## src/rtl/seq_mul_pkg.sv

```systemverilog
`default_nettype none
// +----------------------------------------------------------------------+
// | Module   : seq_mul_pkg                                               |
// | Purpose  : FSM encoding and sizing helpers for seq_mul_signed        |
// | Revision : 1.0                                                       |
// +----------------------------------------------------------------------+
package seq_mul_pkg;

    localparam logic [1:0] ST_IDLE = 2'd0;
    localparam logic [1:0] ST_CALC = 2'd1;
    localparam logic [1:0] ST_NEG  = 2'd2;
    localparam logic [1:0] ST_DONE = 2'd3;

    typedef enum logic [1:0] {
        S_IDLE = ST_IDLE,
        S_CALC = ST_CALC,
        S_NEG  = ST_NEG,
        S_DONE = ST_DONE
    } state_t;

    function automatic int cnt_width(input int n);
        return $clog2(n);
    endfunction

endpackage
`default_nettype wire

```

## src/rtl/seq_mul_datapath.sv

```systemverilog
`default_nettype none
// +----------------------------------------------------------------------+
// | Module   : seq_mul_datapath                                          |
// | Purpose  : operand magnitude capture, shift-add accumulate, negate   |
// | Revision : 1.0                                                       |
// +----------------------------------------------------------------------+
module seq_mul_datapath
    import seq_mul_pkg::*;
#(
    parameter int N = 8
) (
    input  logic           clk,
    input  logic           rst,
    input  logic           load,
    input  logic           step,
    input  logic           negate,
    input  logic           signed_mode,
    input  logic [N-1:0]   a,
    input  logic [N-1:0]   b,
    output logic           mplier_rest_zero,
    output logic           neg,
    output logic [2*N-1:0] acc_next
);

    logic [2*N-1:0] mcand_q, mcand_d;
    logic [N-1:0]   mplier_q, mplier_d;
    logic [2*N-1:0] acc_q, acc_d;
    logic           neg_q, neg_d;
    logic [N-1:0]   w_a_abs, w_b_abs;

    // Negating the most negative value wraps to 2^(N-1), which is exact as unsigned.
    assign w_a_abs = (signed_mode && a[N-1]) ? -a : a;
    assign w_b_abs = (signed_mode && b[N-1]) ? -b : b;

    always_comb begin
        mcand_d  = mcand_q;
        mplier_d = mplier_q;
        acc_d    = acc_q;
        neg_d    = neg_q;
        if (load) begin
            mcand_d  = {{N{1'b0}}, w_a_abs};
            mplier_d = w_b_abs;
            acc_d    = '0;
            neg_d    = signed_mode & (a[N-1] ^ b[N-1]);
        end else if (step) begin
            acc_d    = acc_q + (mplier_q[0] ? mcand_q : '0);
            mcand_d  = mcand_q << 1;
            mplier_d = mplier_q >> 1;
        end else if (negate) begin
            acc_d    = -acc_q;
        end
    end

    always_ff @(posedge clk or negedge rst) begin
        if (!rst) begin
            mcand_q  <= '0;
            mplier_q <= '0;
            acc_q    <= '0;
            neg_q    <= 1'b0;
        end else begin
            mcand_q  <= mcand_d;
            mplier_q <= mplier_d;
            acc_q    <= acc_d;
            neg_q    <= neg_d;
        end
    end

    assign mplier_rest_zero = (mplier_q[N-1:1] == '0);
    assign neg              = neg_q;
    assign acc_next         = acc_d;

endmodule
`default_nettype wire

```

## src/rtl/seq_mul_signed.sv

```systemverilog
`default_nettype none
// +----------------------------------------------------------------------+
// | Module   : seq_mul_signed                                            |
// | Purpose  : signed/unsigned shift-add sequential multiplier           |
// | Revision : 1.0                                                       |
// +----------------------------------------------------------------------+
module seq_mul_signed
    import seq_mul_pkg::*;
#(
    parameter int N          = 8,
    parameter int EARLY_TERM = 1
) (
    input  logic           clk,
    input  logic           rst,
    input  logic           start,
    input  logic           signed_mode,
    input  logic [N-1:0]   A,
    input  logic [N-1:0]   B,
    output logic           ready,
    output logic           done,
    output logic [2*N-1:0] product
);

    localparam int             CNT_W      = cnt_width(N);
    localparam logic [CNT_W-1:0] C_CNT_LAST = CNT_W'(N - 1);

    state_t           state_q, state_d;
    logic [CNT_W-1:0] cnt_q, cnt_d;
    logic [2*N-1:0]   product_q, product_d;
    logic             w_load, w_step, w_negate;
    logic             w_rest_zero, w_neg;
    logic [2*N-1:0]   w_acc_next;

    seq_mul_datapath #(
        .N (N)
    ) u_datapath (
        .clk              (clk),
        .rst              (rst),
        .load             (w_load),
        .step             (w_step),
        .negate           (w_negate),
        .signed_mode      (signed_mode),
        .a                (A),
        .b                (B),
        .mplier_rest_zero (w_rest_zero),
        .neg              (w_neg),
        .acc_next         (w_acc_next)
    );

    always_comb begin
        state_d   = state_q;
        cnt_d     = cnt_q;
        product_d = product_q;
        w_load    = 1'b0;
        w_step    = 1'b0;
        w_negate  = 1'b0;
        case (state_q)
            S_IDLE: begin
                if (start) begin
                    w_load  = 1'b1;
                    cnt_d   = '0;
                    state_d = S_CALC;
                end
            end
            S_CALC: begin
                w_step = 1'b1;
                cnt_d  = cnt_q + CNT_W'(1);
                // Exit test looks at the multiplier before this cycle's shift.
                if ((cnt_q == C_CNT_LAST) || ((EARLY_TERM != 0) && w_rest_zero)) begin
                    if (w_neg) begin
                        state_d = S_NEG;
                    end else begin
                        state_d   = S_DONE;
                        product_d = w_acc_next;
                    end
                end
            end
            S_NEG: begin
                w_negate  = 1'b1;
                state_d   = S_DONE;
                product_d = w_acc_next;
            end
            S_DONE: begin
                state_d = S_IDLE;
            end
            default: begin
                state_d = S_IDLE;
            end
        endcase
    end

    always_ff @(posedge clk or negedge rst) begin
        if (!rst) begin
            state_q   <= S_IDLE;
            cnt_q     <= '0;
            product_q <= '0;
        end else begin
            state_q   <= state_d;
            cnt_q     <= cnt_d;
            product_q <= product_d;
        end
    end

    assign ready   = (state_q == S_IDLE);
    assign done    = (state_q == S_DONE);
    assign product = product_q;

endmodule
`default_nettype wire

```

## config.mk

```make
export PLATFORM = asap7
export DESIGN_NAME = seq_mul_signed
export DESIGN_NICKNAME = d
export VERILOG_FILES = /design/src/rtl/seq_mul_pkg.sv /design/src/rtl/seq_mul_datapath.sv /design/src/rtl/seq_mul_signed.sv
export SDC_FILE = /design/constraint.sdc
export NUM_CORES = 1
export LEC_CHECK = 0
export BUFFER_PORTS_ARGS = -buffer_cell BUFx2_ASAP7_75t_R
export CAP_MARGIN = 40
export CORE_MARGIN = 1.5
export CORE_UTILIZATION = 49
export CORNER = TC
export DETAILED_ROUTE_END_ITERATION = 12
export GPL_TIMING_DRIVEN = 1
export PLACE_DENSITY = 0.78
export REMOVE_ABC_BUFFERS = 1
export SYNTH_ARGS = -nofsm -noshare
export SYNTH_HDL_FRONTEND = slang
export SYNTH_HIERARCHICAL = 1
export SYNTH_MINIMUM_KEEP_SIZE = 0
export SYNTH_SLANG_ARGS = --single-unit
```

## constraint.sdc

```tcl
# times in ps, capacitances in fF
create_clock -name clk -period 550 [get_ports clk]
set_input_delay 110 -clock clk [delete_from_list [all_inputs] [get_ports clk]]
set_output_delay 110 -clock clk [all_outputs]
set_load 1 [all_outputs]
```

### After elaboration in Yosys (flattened, before gate mapping)

Cells that the tools add are included.

| cells by class | value |
|---|---|
| magnitude comparators | 0 |
| shift operators | 0 |
| reduce and logical (&&, ||, !) cells | 11 |
| bitwise logic cells | 2 |
| eq/ne operators | 7 |
| div/mod/pow operators | 0 |
| $add $sub $neg | 5 |
| multiplexer cells | 23 |
| multipliers | 0 |

Operators with widths:

| operator | count |
|---|---|
| $mux 16 | 8 |
| $mux 8 | 4 |
| $pmux 16 s2 | 1 |
| $add 16x16->16 | 1 |
| $neg 16->16 | 1 |
| $neg 8->8 | 2 |
| $pmux 2 s4 | 1 |
| $logic_not 7->1 | 1 |
| $ne 2x2->1 const B | 3 |
| $pmux 3 s2 | 1 |
| $reduce_bool 2->1 | 3 |
| $mux 1 | 5 |
| $eq 2x2->1 const B | 2 |
| $mux 2 | 2 |
| $reduce_and 2->1 | 2 |
| $add 3x1->3 const B | 1 |
| $eq 3x3->1 const B | 1 |
| $mux 3 | 1 |
| $reduce_and 3->1 | 1 |
| $eq 2x1->1 const B | 1 |
| $logic_and 1x1->1 | 2 |
| $logic_not 2->1 | 1 |
| $and 1x1->1 | 1 |
| $logic_or 1x1->1 | 1 |
| $xor 1x1->1 | 1 |

| storage, ports and cells | value |
|---|---|
| input bits | 20 |
| memory bits (writable) | 0 |
| memory bits (read-only) | 0 |
| output and inout port bits | 18 |
| memories kept | 0 |
| flip-flop bits (word level) | 62 |
| bits in latches | 0 |

### Longest topological paths before layout

| logic depth | value |
|---|---|
| depth in word-level cells | 8 |
| depth in mapped cells | 16 |
| depth with buffers taken out | 11 |

### Modules after synthesis

Netlist, hierarchy kept.

Modules (own cells, without submodules):

| module | area an instance (µm²) | cells an instance | sequential area each (µm²) | instances |
|---|---|---|---|---|
| seq_mul_datapath | 64.925 | 519 | 15.542 | 1 |
| seq_mul_signed | 17.919 | 110 | 7.961 | 1 |

### Worst setup path before layout

OpenSTA, ideal clock, no wires.

| path | value |
|---|---|
| path kind | reg-to-reg |
| start point | reg u_datapath.mplier_q[0] |
| end point | reg product_q[8], in the netlist product[8] |
| arrival | 519.5 ps |
| period minus slack after synthesis | 538.4 ps |
| path buffers | 5 |
| slack | 11.6 ps |
| stages on the path, launching flop included | 17 |
| cells stage by stage | DFFASRHQNx1 BUFx6f BUFx3 BUFx2 BUFx2 OR3x1 FAx1 INVx1 OR3x1 AO33x2 BUFx6f NAND3x1 AND5x1 XNOR2x1 AND2x2 AO211x2 OA21x2 |

| between the ends | value |
|---|---|
| word-level cells in the longest chain between the ends | 7 |

Ends and longest elaborated chain:

| what | RTL line | text |
|---|---|---|
| start, declared | seq_mul_datapath.sv:26 | `logic [N-1:0] mplier_q, mplier_d;` |
| start signal, assigned | seq_mul_datapath.sv:62 | `mplier_q <= mplier_d;` |
| $mux 16 (*) | seq_mul_datapath.sv:46 | `acc_d = acc_q + (mplier_q[0] ? mcand_q : '0);` |
| $add 16x16->16 (*) | seq_mul_datapath.sv:46 |  |
| $mux 16 (*) | seq_mul_datapath.sv:45 | `end else if (step) begin` |
| $mux 16 (*) | seq_mul_datapath.sv:40 | `if (load) begin` |
| $mux 16 | seq_mul_signed.sv:70 | `if (w_neg) begin` |
| $mux 16 | seq_mul_signed.sv:69 | `if ((cnt_q == C_CNT_LAST) \|\| ((EARLY_TERM != 0) && w_rest_zero)) begin` |
| $pmux 16 s2 (*) | seq_mul_signed.sv:57 | `case (state_q)` |
| net product_d[8] | seq_mul_signed.sv:29 | `logic [2*N-1:0] product_q, product_d;` |
| end signal, assigned | seq_mul_signed.sv:100 | `product_q <= product_d;` |
| end, declared | seq_mul_signed.sv:29 |  |

The timed path passes the listed nets; every way through them passes the cells marked *. The select of a mux whose other input is x is not followed.
A chain may end at the register's enable or synchronous reset.

### Worst setup path in the final report

Ends and elaborated chain as after synthesis.

==> results.md <==
* Cell Count, Final, Fillers Out at 788
* Die H at 16.00 um
* PostCTS Resize Cnt at 0
* First-pass GRT wire length at 2602 um
* TritonCTS clock tree: built
* Netlist Area Pre-Place at 82.84 um^2
* Fmax at 2.071 GHz
* Hold_sp: cnt_q[2]
* # fillers at 811
* Kind of start point of the critical path: flip-flop
* Hold_ws at 59.20 ps
* CP Depth at 10
* Mean Syn Cell Area at 0.1317 um^2
* Pwr Total at 1.424 mW
* ANT cells at 0
* Via/cell ratio at 7.542
* Skew final at 4.304 ps
* Clk sink count at 62
* Reg2Reg Setup Slack at 67 ps
* Overall Global Routing Usage at 7.573%
* Post-CTS Setup Inserts at 0
* R2R Path End: product[8]
* WS Path Type: reg2reg
* Final number of hold-violating endpoints at 0
* WL per Instance at 2.060 um
* Power Dens Cells at 16070 mW/mm^2
* CP required at 597 ps
* Max-cap viol count at 0
* Vias in the first global route at 5429
* Maximum VDD drop at 0.003628 V
* CP peak stage delay at 79 ps
* Starting DRC count in detailed routing at 228
* Inserted Clock Buffers at 9
* Congestion Overflow GR at 0
* Slowest CP cell: DFFASRHQNx1
* Number of distinct library cells after synthesis at 48
* Yosys warning total at 33
* DRC errors left at 0
* Setup crit end kind: flip-flop
* # setup viols final at 0
* Post-route minimum period at 482.9 ps
* Largest fanout on the critical path at 50
* Fin util at 53.90%
* Post-Synthesis Cells at 629
* Drt pass-1 iters at 4
* DRT Wirelength at 1623 um
* Slew margin rel. at 46.72%
* Worst Hold Class: reg2reg
* Routed Antenna Nets at 0
* Multi-input gate area at 51.76 um^2
* Cell depth of the worst flop-to-flop path at 10
* Final GP Congestion at 0.5685
* Most frequent cells in the layout: DFFASRHQNx1, TIEHIx1, INVx1, NAND2x1, AO21x1
* Ys async rst share at 100.0%
* Number of synthesized register bits at 62
* Final period util at 87.79%
* Vias at 5943
* Clk root buf: BUFx4
* Layout area overhead at 7.004%
* Reg clk slew, reported paths at 22 ps
* Worst setup path start: u_datapath/mplier_q[0]
* Share of cells above drive strength 1 at 35.88%
* Num rows at 47
* Primary FF master, synth: DFFASRHQNx1
* Port buffer count at 37
* Reg area at 23.50 um^2
* Die Area at 256.1 um^2
* P_leak at 58.48 nW
* RSZ-0062 raised after global routing: no
* Worst skew pair latency at 65 ps
* Hold_buf cts at 0
* Reg2reg start: u_datapath/mplier_q[0]
* NumNets Final at 710
* Seq/Total Area, Yosys at 28.37%
* Die Wd at 16.00 um
* Initial cell density of the core at 50.37%
* Core Area at 164.5 um^2
* WP data arrival at 530 ps
* Cell family with most CP delay: compound AO/OA/AOI/OAI gates
* DP Wirelength at 1235 um
* Cell count after placement at 772
* CTS H-tree depth at 3
* I/O pins at 38
* Worst Path Buf+Inv at 2
* Largest net degree at the start of global routing at 51
* Outcome: finished, final reports clean
* Crit-path cells: BUFx3, INVx3, OAI21x1, OA211x2, NAND3x1, AND5x1, XNOR2x1, AND2x2, AO211x2, OA21x2
* Crit path to: product[8]
* Final count of pins violating max slew at 0
* Max Buffers Root-to-Sink at 2
* Actual slew at the worst max-slew pin at 170.5 ps
[cell families (layout without fill, tap and decap cells)]
family | after synthesis | count (layout) | synth area share [%]
XOR/XNOR | 41 | 41 | 7.990
AO/OA/AOI/OAI | 193 | 193 | 30.01
buffers and inverters | 114 | 119 | 9.046
other | 2 | 62 | 0.1056
flip-flops | 62 | 62 | 28.37
adder cells (fa/ha/maj) | 7 | 7 | 1.197
AND/OR/NAND/NOR | 210 | 210 | 23.28
[through the flow]
| stage | worst slack (ps) | TNS (ps) | cell area, um^2 |
|---|---|---|---|
| after floorplan | -51.76 | -234.5 | 80.55 |
| after global placement | 94.83 | 0 | 86.84 |
| after detailed placement | 82.98 | 0 | 86.84 |
| after CTS | 80.87 | 0 | 88.65 |
| after global routing | 62.86 | 0 | 88.65 |
| final | 67.15 | 0 | 88.65 |
[where the power goes]
| part | switching, mW | internal, mW |
|---|---|---|
| clock network | 0.0553 | 0.0495 |
| registers | 0.121 | 0.241 |
| logic | 0.465 | 0.492 |
[worst min path at each step]
stage          slack (ps)  cells after the start        to
4_1_cts                59                      1  cnt_q[2]
3_5_place_dp           60                      1  cnt_q[2]
2_1_floorplan          57                      1  cnt_q[2]
5_1_grt                61                      1  cnt_q[2]
6_report               59                      1  cnt_q[2]
3_3_place_gp           59                      1  cnt_q[2]
[layout make-up]
class / count / area share [%]
clock inverters: 5 / 0.5428
repair buffers: 46 / 3.997
tie cells: 62 / 3.059
well taps: 94 / 3.092
multi-input cells: 451 / 58.39
clock buffers: 11 / 1.497
flip-flops and latches: 62 / 26.51
inverters: 57 / 2.911
[cells in the mapped netlist (2+ instances only)]
master        n  area [um^2]
DFFASRHQNx1  62        23.50
INVx1        54        2.362
NAND2x1      53        4.636
AO21x1       45        3.937
BUFx2        41        2.989
OA211x2      31        3.616
NOR2x1       30        2.624
OA21x2       29        2.960
AND3x1       27        2.362
AND2x2       26        2.274
OR3x1        24        2.100
AO211x2      21        4.899
OR2x2        21        1.837
XNOR2x2      19        3.047
XOR2x2       19        3.047
OAI21x1      17        1.983
AO221x1      11        1.604
AOI21x1      10        1.166
AND4x1        9       0.9185
BUFx6f        8        1.166
AOI211x1      7        1.225
BUFx3         6       0.5249
MAJx2         6       0.7873
NAND3x1       6       0.9623
OR4x1         6       0.6124
AO32x1        5       0.5832
AND5x1        3       0.3499
AO22x1        3       0.3937
AOI22x1       3       0.4374
OA31x2        3       0.6561
OR5x1         3       0.3499
XNOR2x1       3       0.5249
BUFx4f        2       0.2333
TIEHIx1       2      0.08748
[state kept, by name, summed over array words and instances (netlist names)]
register             cells
u_datapath/mplier_q      8
u_datapath/neg           1
cnt_q                    3
product                 16
u_datapath/acc_q        16
u_datapath/mcand_q      16
state_q                  2
[per-layer routing]
| layer | wire (um) | global-route usage [%] | vias up |
|---|---|---|---|
| M1 | - | - | 2248 |
| M2 | 616 | 17.09 | 3315 |
| M3 | 838 | 15.90 | 349 |
| M4 | 142 | 1.853 | 31 |
| M5 | 26 | 1.714 | 0 |
| M6 | 0 | 0 | 0 |
| M7 | 0 | 0 | - |
No activity file was read; power rests on OpenSTA's default activity.
